$ cat config.mk
export PLATFORM = ihp-sg13g2
export DESIGN_NAME = ro_stress_sched
export DESIGN_NICKNAME = d
export VERILOG_FILES = /design/src/rtl/ro_stress_sched.sv
export SDC_FILE = /design/constraint.sdc
export NUM_CORES = 1
export LEC_CHECK = 0
export ABC_CLOCK_PERIOD_IN_PS = 3200
export CORE_ASPECT_RATIO = 0.8
export CORE_MARGIN = 20
export CORE_UTILIZATION = 60
export CTS_CLUSTER_SIZE = 6
export DETAILED_ROUTE_END_ITERATION = 10
export DONT_BUFFER_PORTS = 1
export PLACE_DENSITY_LB_ADDON = 0.08
export RECOVER_POWER = 25
export SLEW_MARGIN = 0
export SYNTH_ARGS = -nofsm -noshare
export SYNTH_HDL_FRONTEND = slang
export SYNTH_SLANG_ARGS = --single-unit
$ cat constraint.sdc
create_clock -name clk -period 3.2 [get_ports clk]
set_clock_uncertainty 0.1 [all_clocks]
set_input_delay 0.32 -clock clk [delete_from_list [all_inputs] [get_ports clk]]
set_output_delay 0.32 -clock clk [all_outputs]
set_load 0.1 [all_outputs]
$ cat src/rtl/ro_stress_sched.sv
// Ring-oscillator stress sequencer: staggered bank enable, timed run, shutdown,
// and per-bank rising-edge activity counters with synchronized inputs.
module ro_stress_sched #(
  parameter int unsigned NBANK       = 4,
  parameter int unsigned CNT_W       = 16,
  parameter int unsigned GAP_W       = 8,
  parameter int unsigned SYNC_STAGES = 2,
  localparam int unsigned SelW       = (NBANK > 1) ? $clog2(NBANK) : 1
) (
  input  logic             clk,
  input  logic             rst,
  input  logic             start,
  input  logic             abort,
  input  logic [NBANK-1:0] bank_mask,
  input  logic [CNT_W-1:0] run_cycles,
  input  logic [GAP_W-1:0] stage_gap,
  input  logic [NBANK-1:0] ro_data,
  output logic [NBANK-1:0] ro_en,
  output logic             busy,
  output logic             done,
  input  logic [SelW-1:0]  rd_sel,
  output logic [CNT_W-1:0] rd_cnt
);

  typedef enum logic [2:0] {StIdle, StRamp, StRun, StStop, StDone} state_e;

  localparam logic [CNT_W-1:0] StopLen = CNT_W'(SYNC_STAGES + 1);

  state_e                              state_q, state_d;
  logic [NBANK-1:0]                    en_q, en_d;
  logic [NBANK-1:0]                    rem_q, rem_d;
  logic [GAP_W-1:0]                    gap_q, gap_d;
  logic [GAP_W-1:0]                    gcnt_q, gcnt_d;
  logic [CNT_W-1:0]                    run_q, run_d;
  logic [CNT_W-1:0]                    cnt_q, cnt_d;
  logic [SYNC_STAGES-1:0][NBANK-1:0]   sync_q, sync_d;
  logic [NBANK-1:0]                    hist_q, hist_d;
  logic [NBANK-1:0][CNT_W-1:0]         ecnt_q, ecnt_d;

  logic             accept;
  logic             counting;
  logic [NBANK-1:0] rise;
  logic [GAP_W-1:0] gap_eff;

  function automatic logic [NBANK-1:0] lowest(input logic [NBANK-1:0] x);
    return x & (~x + NBANK'(1));
  endfunction

  assign accept   = (state_q == StIdle) && start;
  assign counting = (state_q == StRamp) || (state_q == StRun) || (state_q == StStop);
  assign gap_eff  = (stage_gap == '0) ? GAP_W'(1) : stage_gap;
  assign rise     = sync_q[SYNC_STAGES-1] & ~hist_q;

  always_comb begin
    state_d = state_q;
    en_d    = en_q;
    rem_d   = rem_q;
    gap_d   = gap_q;
    gcnt_d  = gcnt_q;
    run_d   = run_q;
    cnt_d   = cnt_q;
    unique case (state_q)
      StIdle: begin
        if (start) begin
          state_d = StRamp;
          en_d    = lowest(bank_mask);
          rem_d   = bank_mask & ~lowest(bank_mask);
          gap_d   = gap_eff;
          gcnt_d  = gap_eff;
          run_d   = run_cycles;
        end
      end
      StRamp: begin
        if (abort || (rem_q == '0 && run_q == '0)) begin
          state_d = StStop;
          en_d    = '0;
          rem_d   = '0;
          cnt_d   = StopLen;
        end else if (rem_q == '0) begin
          state_d = StRun;
          cnt_d   = run_q;
        end else if (gcnt_q == GAP_W'(1)) begin
          en_d   = en_q | lowest(rem_q);
          rem_d  = rem_q & ~lowest(rem_q);
          gcnt_d = gap_q;
        end else begin
          gcnt_d = gcnt_q - GAP_W'(1);
        end
      end
      StRun: begin
        if (abort || cnt_q == CNT_W'(1)) begin
          state_d = StStop;
          en_d    = '0;
          cnt_d   = StopLen;
        end else begin
          cnt_d = cnt_q - CNT_W'(1);
        end
      end
      StStop: begin
        // Stay long enough for edges still in the synchronizer to land.
        if (cnt_q == CNT_W'(1)) state_d = StDone;
        else cnt_d = cnt_q - CNT_W'(1);
      end
      StDone:  state_d = StIdle;
      default: state_d = StIdle;
    endcase
  end

  always_comb begin
    sync_d = {sync_q[SYNC_STAGES-2:0], ro_data};
    hist_d = sync_q[SYNC_STAGES-1];
    ecnt_d = ecnt_q;
    for (int i = 0; i < NBANK; i++) begin
      if (accept) begin
        ecnt_d[i] = '0;
      end else if (counting && rise[i] && ecnt_q[i] != '1) begin
        ecnt_d[i] = ecnt_q[i] + CNT_W'(1);
      end
    end
  end

  always_ff @(posedge clk) begin
    if (!rst) begin
      state_q <= StIdle;
      en_q    <= '0;
      rem_q   <= '0;
      gap_q   <= '0;
      gcnt_q  <= '0;
      run_q   <= '0;
      cnt_q   <= '0;
      sync_q  <= '0;
      hist_q  <= '0;
      ecnt_q  <= '0;
    end else begin
      state_q <= state_d;
      en_q    <= en_d;
      rem_q   <= rem_d;
      gap_q   <= gap_d;
      gcnt_q  <= gcnt_d;
      run_q   <= run_d;
      cnt_q   <= cnt_d;
      sync_q  <= sync_d;
      hist_q  <= hist_d;
      ecnt_q  <= ecnt_d;
    end
  end

  always_comb begin
    rd_cnt = '0;
    for (int i = 0; i < NBANK; i++) begin
      if (rd_sel == SelW'(i)) rd_cnt = ecnt_q[i];
    end
  end

  assign ro_en = en_q;
  assign busy  = (state_q != StIdle);
  assign done  = (state_q == StDone);

endmodule

==> impl_metrics.toml, run 1 <==
[placement]
io_buffers = 0
routabilityCongestion = 0.492
place.detailed.instances = 971
post-dp-hpwl_um = 20100
placed_cell_area_sq_mm = 0.0145

[global_route]
grt_start_max_net_pins = 23
first_global_vias = 6587
grt_pass1_wl_um = 43600
groute.usage.overall_pct = 9.94
grt_remaining_overflow = 0
antenna_found_initial = 0

[synthesis]
ys_warn_count = 1
library_cell_occupying_the_most_area_in_the_post_synthesis_netlist = "sg13g2_dfrbpq_1"
synth-simple-area-share_pct = 24.8
yosys-mux-area-fraction_pct = 4.49
combinational_family_with_the_most_area_after_synthesis = "simple AND/OR/NAND/NOR gates"
post_synth_main_area_contributors = "sg13g2_dfrbpq_1 (47%), sg13g2_nor2_1 (5.5%), sg13g2_a21oi_1 (4.9%)"
synth_seq_area_share_pct = 47.0
ys_seq_elements = 134
yosys.area.top_type_share_pct = 47.0
netlist_area_sq_mm = 0.0140
syn_inst = 865
yosysUniqueCellTypes = 36
synth-compound-area-share_pct = 11.6
syn_avg_cell_area_sq_um = 16.1
post_synth_xor_area_fraction_pct = 5.09

[final_layout]
drive_above_1_share_pct = 6.10
nNetsFinal = 1100
multi_input_comb_area_sq_mm = 0.00642
finish.cell_count_without_fillers = 1066
diode_count = 0
stdcell_area_sq_mm = 0.0167
final_core_utilization_pct = 74.0
syn2layout_area_growth_pct = 19.4
fillers = 1008
area.sequential_sq_mm = 0.00656
most-common-layout-cells = "sg13g2_dfrbpq_1 (134), sg13g2_tiehi (134), sg13g2_nor2_1 (106), sg13g2_a21oi_1 (75), sg13g2_nand2_1 (75)"

[drt]
postRouteAntennaNets = 0
topRoutingLayerUsed = "Metal5"
wire_per_inst_um = 25.8
drt_pre_antenna_iters = 4
initialDrtViolationCount = 379
vias = 6604
metal2_length_um = 14000
postRouteWirelength_um = 27500
dr_wl_metal4_um = 765
drcViolationCount = 0
drt-vias-per-instance = 6.20
routed-wl-metal3_um = 12600

[sta]
hold_viol = 0
grt_setup_unrepaired = "no"
finalSetupViolations = 0
fanout_violations = 1
hold_slack_ns = 0.0170
max_clock_freq_mhz = 531
setup_tns_ns = 0
fin_crit_sh_pct = 58.8
report.final.slew_viol_count = 0
worst_slew_pin_slew_ns = 0.460
layout_min_cycle_time_ns = 1.88
timing.max_slew.rel_slack_pct = 81.6

[power]
p_per_area_mw_per_mm2 = 357
power.share.sequential_pct = 44.2
power.share.switching_pct = 25.9
clkPwrFrac_pct = 35.4
netSwitchingPower_w = 0.00154
combinational_power_share_pct = 20.4
vdd_drop_max_v = 0.00726
intPower_w = 0.00441
p_leak_nw = 464

[worst_setup_path]
maximum_fanout_along_the_worst_path = 4
path_common_cell = "sg13g2_o21ai_1"
setup.worst_path.end_class = "flip-flop"
critical_path.startpoint_type = "flip-flop"
path_cells = "nor4_1 -> nand3_1 -> o21ai_1 -> o21ai_1 -> nand3_1 -> o21ai_1 -> dlygate4sd3_1"
worst-endpoint-required_ns = 3.35
critical_path_class = "reg -> reg"
cp_top_family = "simple AND/OR/NAND/NOR gates"
timing.critical_path.arrival_ns = 2.04
cp_slowest_stage_delay_ns = 0.38
worst-path-buf-inv = 1
slowest_cell_on_crit_path = "sg13g2_dlygate4sd3_1"

[clock_tree]
clk-insertion-delay-late_ns = 0.37
cts_buffers = 49
cts_tree = "built"
cts_max_path_buffers = 3
post-cts-setup-buffer-count = 0
cts-root-buf = "sg13g2_buf_8"
number_of_sinks_driven_by_the_clock_tree = 134
htree_num_levels = 5
ctsResizeCount = 0
cts.clk_slew.worst_paths_ns = 0.02

[worst_hold_path]
min_path_type = "in -> reg"

[die]
pin_count = 60
std_cell_rows = 35
die-area_sq_mm = 0.0372
design.core.area_sq_mm = 0.0225
die_h_um = 176
dieWidth_um = 211
n_tap_cell = 0
starting_density_pct = 62.0

[status]
run_status = "finished with violations"
violations = "max-fanout violations"

[flow_run]
drv_cap = 0
[metrics by stage]
stage,total power (W),setup slack (ns)
floorplan,0.00366,1.43
global placement,0.00374,1.42
detailed placement,0.00379,1.40
CTS,0.00593,1.35
global route,0.00616,1.19
finish,0.00595,1.32
[kinds of logic (layout without fill, tap and decap cells)]
family,Yosys count,count (layout)
compound gates,168,168
xor+xnor,49,49
buf+inv,113,181
flops,134,134
mux,17,17
other cells,1,134
simple gates,383,383
[worst reg2reg max path, stage delays in order (launching register included)]
cell,delay [ns]
sg13g2_dfrbpq_1,0.21
sg13g2_nor4_1,0.34
sg13g2_nand3_1,0.22
sg13g2_o21ai_1,0.30
sg13g2_o21ai_1,0.13
sg13g2_nand3_1,0.07
sg13g2_o21ai_1,0.04
sg13g2_dlygate4sd3_1,0.38
[final cells by class]
| class | instances | area share (%) |
|---|---|---|
| clock buffers | 49 | 9.01 |
| clock inverters | 6 | 0.196 |
| inverters | 44 | 1.44 |
| multi-input cells | 617 | 38.5 |
| flip-flops and latches | 134 | 39.3 |
| tie cells | 134 | 5.83 |
| repair buffers | 82 | 5.69 |
[final timing paths]
path,cells after the start,start,slack (ns),end
hold / removal,2,start,0.02,rem_q[3]
setup reg to reg,7,run_q[1],1.32,rem_q[2]
setup / recovery,7,run_q[1],1.32,rem_q[2]
hold reg to reg,1,sync_d[7],0.16,hist_d[3]
[state kept, by name, summed over array words and instances (netlist names), 4 cells and up]
name and flops:
hist_d 4, ecnt_q 64, sync_d 4, gcnt_q 8, hist_q 4, gap_q 8, cnt_q 16, run_q 16
ro_en 4
[power groups by stage]
stage	combinational [W]	sequential, W	clock (W)
global route	0.00132	0.00265	0.00219
global placement	0.00110	0.00264	0
finish	0.00121	0.00263	0.00210
detailed placement	0.00114	0.00265	0
floorplan	0.00105	0.00260	0
CTS	0.00118	0.00263	0.00211
[per-layer routing]
layer / GRT usage, % / up-vias
Metal5: 0 / -
Metal1: - / 3363
Metal3: 16.1 / 182
Metal2: 24.5 / 3057
Metal4: 0.133 / 2
[what timing repair did]
action,CTS,global route
hold endpoints to repair,39,0
endpoints found under the setup margin,0,0
hold buffers,39,0
[cells in the mapped netlist (all sizes together)]
cell type / n
a21o: 11
xnor2: 37
or2: 4
nand2b: 5
xor2: 12
or4: 3
inv: 44
or3: 4
and3: 10
tiehi: 1
buf: 69
a21oi: 75
nand3b: 1
a22oi: 17
nor2: 107
and2: 41
dfrbpq: 134
mux2: 1
nand2: 79
o21ai: 59
and4: 10
a221oi: 6
mux4: 16
nand3: 31
nand4: 16
nor4: 23
nor3: 40
nor2b: 9
(Power assumes the default switching activity.)
==> run 2, diff against run 1 <==
--- a/config.mk
+++ b/config.mk
@@ -5,7 +5,7 @@
 export SDC_FILE = /design/constraint.sdc
 export NUM_CORES = 1
 export LEC_CHECK = 0
-export ABC_CLOCK_PERIOD_IN_PS = 3200
+export ABC_CLOCK_PERIOD_IN_PS = 1800
 export CORE_ASPECT_RATIO = 0.8
 export CORE_MARGIN = 20
 export CORE_UTILIZATION = 60
==> constraint.sdc (replaced) <==
create_clock -name clk -period 1.8 [get_ports clk]
set_clock_uncertainty 0.1 [all_clocks]
set_input_delay 0.18 -clock clk [delete_from_list [all_inputs] [get_ports clk]]
set_output_delay 0.18 -clock clk [all_outputs]
set_load 0.1 [all_outputs]
==> run 2 against run 1 <==
Net effect:
- the flow still finishes with violations (max-fanout violations)
- count of clock-buffer cells in the layout unchanged
- total power increased by 81%
- clock power increased by 78%
- largest power group unchanged
==> impl_metrics.toml, run 2 (synthesized netlist as in run 1, its figures left out) <==
[worst_setup_path]
timing.critical_path.arrival_ns = 1.87
worst_setup_path_startpoint = "cnt_q[11]"
cp_num_cells = 7
r2r.worst_path.cells = 7
slowest_cell_on_crit_path = "sg13g2_dlygate4sd3_1"
path_cells = "nor4_2 -> nand3_1 -> o21ai_1 -> nand2_1 -> a21o_2 -> o21ai_1 -> dlygate4sd3_1"
setup.worst_path.end_class = "flip-flop"
critical_path.startpoint_type = "flip-flop"
worstReg2RegEnd = "ro_en[0]"
worst-endpoint-required_ns = 1.94
critPathCapture = "ro_en[0]"
regToRegSetupSlack_ns = 0.07
path_common_cell = "sg13g2_o21ai_1"
worst-path-buf-inv = 1
cp_slowest_stage_delay_ns = 0.38
maximum_fanout_along_the_worst_path = 4
critical_path.reg2reg.startpoint = "cnt_q[11]"
critical_path_class = "reg -> reg"
cp_top_family = "simple AND/OR/NAND/NOR gates"

[die]
pin_count = 60
std_cell_rows = 35
n_tap_cell = 0
design.core.area_sq_mm = 0.0225
die_h_um = 176
starting_density_pct = 62.0
dieWidth_um = 211
die-area_sq_mm = 0.0372

[sta]
fin_crit_sh_pct = 96.0
grt_setup_unrepaired = "yes"
hold_viol = 0
report.final.slew_viol_count = 0
timing.max_slew.rel_slack_pct = 81.8
finalSetupViolations = 0
max_clock_freq_mhz = 578
setup_tns_ns = 0
worst_slew_pin_slew_ns = 0.457
fanout_violations = 1
hold_slack_ns = 0.0101
layout_min_cycle_time_ns = 1.73

[final_layout]
most-common-layout-cells = "sg13g2_tiehi (134), sg13g2_dfrbpq_1 (132), sg13g2_nor2_1 (105), sg13g2_a21oi_1 (75), sg13g2_nand2_1 (74)"
fillers = 952
syn2layout_area_growth_pct = 22.4
reg.largest.list = "ecnt_q (64), cnt_q (16), run_q (16)"
diode_count = 0
registers.top_by_ff_count = "ecnt_q"
drive_above_1_share_pct = 8.30
nNetsFinal = 1131
largest_register_ff_count = 64
stdcell_area_sq_mm = 0.0171
commonest_non_fill_non_tap_cell_in_the_layout = "sg13g2_tiehi"
final_core_utilization_pct = 75.8

[clock_tree]
cts-root-buf = "sg13g2_buf_8"
htree_num_levels = 5
cts.clk_slew.worst_paths_ns = 0.02
clk-insertion-delay-late_ns = 0.37
cts_tree = "built"
number_of_sinks_driven_by_the_clock_tree = 134
cts_buffers = 49
cts_max_path_buffers = 3

[drt]
metal2_length_um = 14300
drt-vias-per-instance = 6.04
initialDrtViolationCount = 391
drcViolationCount = 0
wire_per_inst_um = 25.2
postRouteAntennaNets = 0
drt_pre_antenna_iters = 4
topRoutingLayerUsed = "Metal5"
dr_wl_metal4_um = 757
postRouteWirelength_um = 27600
vias = 6630
routed-wl-metal3_um = 12500

[power]
p_per_area_mw_per_mm2 = 631
post_layout_power_w = 0.0108
p_leak_nw = 452
vdd_drop_max_v = 0.0103

[worst_hold_path]
timing.hold.worst.start = "rst"
min_path_type = "in -> reg"

[global_route]
groute.usage.overall_pct = 9.92
antenna_found_initial = 0
grt_start_max_net_pins = 26
grt_pass1_wl_um = 43300
grt_remaining_overflow = 0
first_global_vias = 6647

[placement]
io_buffers = 0
placed_cell_area_sq_mm = 0.0147
routabilityCongestion = 0.494
post-dp-hpwl_um = 20000

[status]
run_status = "finished with violations"
violations = "max-fanout violations"

[flow_run]
drv_cap = 0
run 2: power breakdown:
part,switching [W],internal (W)
Sequential,0.000220,0.00445
Combinational,0.00149,0.000889
Clock,0.00110,0.00264
Total,0.00281,0.00798
run 2: final cells by class:
type                            instances  area [sq um]  share of cell area [%]
Inverter                               44           240                    1.40
Sequential cell                       134          6570                    38.4
Timing Repair Buffer                  113          1290                    7.56
Tie cell                              134           973                    5.69
Clock inverter                          6          32.7                   0.191
Clock buffer                           49          1500                    8.80
Multi-Input combinational cell        617          6480                    37.9
run 2: metrics by stage:
step / cells / setup WS (ns)
finish: 1097 / 0.0713
global route: 1097 / -0.0200
CTS: 1084 / 0.00958
detailed placement: 987 / 0.0941
global placement: 987 / 0.187
floorplan: 998 / 0.314
run 2: worst min-delay path by stage:
stage,cells after the start,end
floorplan,1,hist_d[0]
global placement,1,hist_d[2]
detailed placement,1,hist_d[2]
CTS,2,ecnt_q[42]
global route,2,ecnt_q[26]
finish,2,ecnt_q[42]
run 2: layer usage:
layer   up-vias  GRT usage, %
Metal1     3419             -
Metal2     3040          24.3
Metal3      167          16.1
Metal4        4         0.193
Metal5        -             0
run 2: timing repair:
item / CTS / global route
hold endpoints to repair: 62 / 0
setup buffers: 0 / 10
endpoints found under the setup margin: 0 / 11
resized for setup: 0 / 12
hold buffers: 42 / 0
==> run 3, diff against run 2 <==
--- a/config.mk
+++ b/config.mk
@@ -7,8 +7,8 @@
 export LEC_CHECK = 0
 export ABC_CLOCK_PERIOD_IN_PS = 1800
 export CORE_ASPECT_RATIO = 0.8
-export CORE_MARGIN = 20
-export CORE_UTILIZATION = 60
+export CORE_MARGIN = 30
+export CORE_UTILIZATION = 49
 export CTS_CLUSTER_SIZE = 6
 export DETAILED_ROUTE_END_ITERATION = 10
 export DONT_BUFFER_PORTS = 1
==> run 3 against run 2 <==
Net effect:
- the flow still finishes with violations (max-fanout violations)
- sequential power about the same
- critical path type unchanged
- design area down 0.15%
- global-route usage fell by 2.8 points
- die area increased by 41%
- sequential cell count stayed put
- largest power group unchanged
- worst hold slack better by 0.029 ns
- total power decreased by 0.78%
==> impl_metrics.toml, run 3 (synthesized netlist as in run 1, its figures left out) <==
[worst_setup_path]
path_cells = "buf_1 -> nor2b_1 -> buf_1 -> nand2_2 -> nand2_2 -> buf_1 -> a22oi_1 -> o21ai_1"
setup.worst_path.end_class = "flip-flop"
path_common_cell = "sg13g2_buf_1"
worst-endpoint-required_ns = 1.93
critical_path.reg2reg.startpoint = "state_q[2]"
critical_path_class = "reg -> reg"
r2r.worst_path.cells = 8
regToRegSetupSlack_ns = 0.13
maximum_fanout_along_the_worst_path = 8
slowest_cell_on_crit_path = "sg13g2_dfrbpq_1"
cp_slowest_stage_delay_ns = 0.26
worstReg2RegEnd = "cnt_q[9]"
critical_path.startpoint_type = "flip-flop"
timing.critical_path.arrival_ns = 1.81

[global_route]
grt_pass1_wl_um = 44000
groute.usage.overall_pct = 7.08
first_global_vias = 6734
antenna_found_initial = 0
grt_start_max_net_pins = 25
grt_remaining_overflow = 0

[sta]
report.final.slew_viol_count = 0
max_clock_freq_mhz = 597
timing.max_slew.rel_slack_pct = 82.0
fin_crit_sh_pct = 93.0
finalSetupViolations = 0
layout_min_cycle_time_ns = 1.67
setup_tns_ns = 0
hold_viol = 0
hold_slack_ns = 0.0388
worst_slew_pin_slew_ns = 0.452
grt_setup_unrepaired = "no"
fanout_violations = 1

[clock_tree]
clk-insertion-delay-late_ns = 0.37
htree_num_levels = 5
cts-root-buf = "sg13g2_buf_8"
cts_max_path_buffers = 3
number_of_sinks_driven_by_the_clock_tree = 134
cts_tree = "built"
cts_buffers = 49
cts.clk_slew.worst_paths_ns = 0.02

[drt]
drt-vias-per-instance = 6.00
vias = 6601
drt_pre_antenna_iters = 5
postRouteAntennaNets = 0
postRouteWirelength_um = 28100
initialDrtViolationCount = 405
drcViolationCount = 0
wire_per_inst_um = 25.6

[placement]
post-dp-hpwl_um = 20900
routabilityCongestion = 0.528
io_buffers = 0

[die]
dieWidth_um = 249
pin_count = 60
starting_density_pct = 50.4
die_h_um = 211
n_tap_cell = 0
design.core.area_sq_mm = 0.0277
std_cell_rows = 39
die-area_sq_mm = 0.0525

[worst_hold_path]
timing.hold.worst.start = "abort"
hold_critical_path_endpoint = "rem_q[3]"
min_path_type = "in -> reg"
worst_hold_stages = 4

[final_layout]
drive_above_1_share_pct = 7.18
largest_register_ff_count = 64
reg.largest.list = "ecnt_q (64), cnt_q (16), run_q (16)"
registers.top_by_ff_count = "ecnt_q"
most-common-layout-cells = "sg13g2_dfrbpq_1 (134), sg13g2_tiehi (134), sg13g2_nor2_1 (105), sg13g2_a21oi_1 (75), sg13g2_nand2_1 (74)"
syn2layout_area_growth_pct = 22.2
diode_count = 0
nNetsFinal = 1134

[status]
violations = "max-fanout violations"
run_status = "finished with violations"

[power]
p_per_area_mw_per_mm2 = 627
p_leak_nw = 768
vdd_drop_max_v = 0.0145

[flow_run]
drv_cap = 0
## run 3: cell count changes in the layout (fill, tap and decap cells not counted), moves of 2 or more
cell | previous run | this run
sg13g2_a21o_1 | 9 | 11
sg13g2_a21o_2 | 2 | 0
sg13g2_buf_1 | 56 | 59
sg13g2_buf_2 | 10 | 8
sg13g2_buf_8 | 37 | 35
sg13g2_dfrbpq_1 | 132 | 134
sg13g2_dfrbpq_2 | 2 | 0
sg13g2_dlygate4sd3_1 | 42 | 47
sg13g2_nor4_1 | 12 | 16
sg13g2_nor4_2 | 11 | 7
## run 3: routing by layer
layer | up-vias | global-route usage, % | wire [um]
Metal1 | 3429 | - | -
Metal2 | 2999 | 16.2 | 13800
Metal3 | 173 | 12.4 | 13500
Metal4 | 0 | 0.0410 | 865
Metal5 | - | 0 | 0
## run 3: through the flow
| step | utilization, % | setup WS (ns) | power (W) | instance area, sq um | std cells |
|---|---|---|---|---|---|
| global route | 61.5 | 0.00664 | 0.0111 | 17100 | 1100 |
| CTS | 61.3 | 0.0446 | 0.0107 | 17000 | 1093 |
| detailed placement | 53.0 | 0.157 | 0.00684 | 14700 | 992 |
| finish | 61.5 | 0.126 | 0.0107 | 17100 | 1100 |
| global placement | 53.0 | 0.217 | 0.00678 | 14700 | 992 |
| floorplan | - | 0.314 | 0.00650 | 14900 | 998 |
## run 3: how the worst max path moves through the flow
stage                             to        from  depth (start not counted)
after global placement      cnt_q[7]  state_q[2]                          8
after CTS                   rem_q[2]    run_q[0]                          7
final                       cnt_q[9]  state_q[2]                          8
after floorplan           rd_cnt[10]   rd_sel[0]                          3
after global routing        cnt_q[3]    cnt_q[1]                          8
after detailed placement    cnt_q[4]    cnt_q[1]                          8
## run 3: area by class of cell
| type | instances | area (sq um) |
|---|---|---|
| Fill cell | 1443 | 10700 |
| Sequential cell | 134 | 6560 |
| Multi-Input combinational cell | 617 | 6440 |
| Clock buffer | 49 | 1500 |
| Timing Repair Buffer | 116 | 1320 |
| Tie cell | 134 | 973 |
| Inverter | 44 | 240 |
| Clock inverter | 6 | 32.7 |
## run 3: worst max-delay path, delay by kind of cell, from the launching register on
family / cells / cell delay, ns
flops: 1 / 0.26
simple gates: 3 / 0.43
compound gates: 2 / 0.23
buf+inv: 3 / 0.52
## run 3: power breakdown
part | internal [W] | switching, W
clock network | 0.00264 | 0.00109
registers | 0.00445 | 0.000216
logic | 0.000847 | 0.00146
total | 0.00793 | 0.00277
## run 3: what timing repair did
item / in CTS / in global routing
gates resized for setup: 0 / 3
setup buffers: 0 / 3
endpoints found under the hold margin: 64 / 3
hold buffers: 46 / 1
endpoints found under the setup margin: 0 / 6
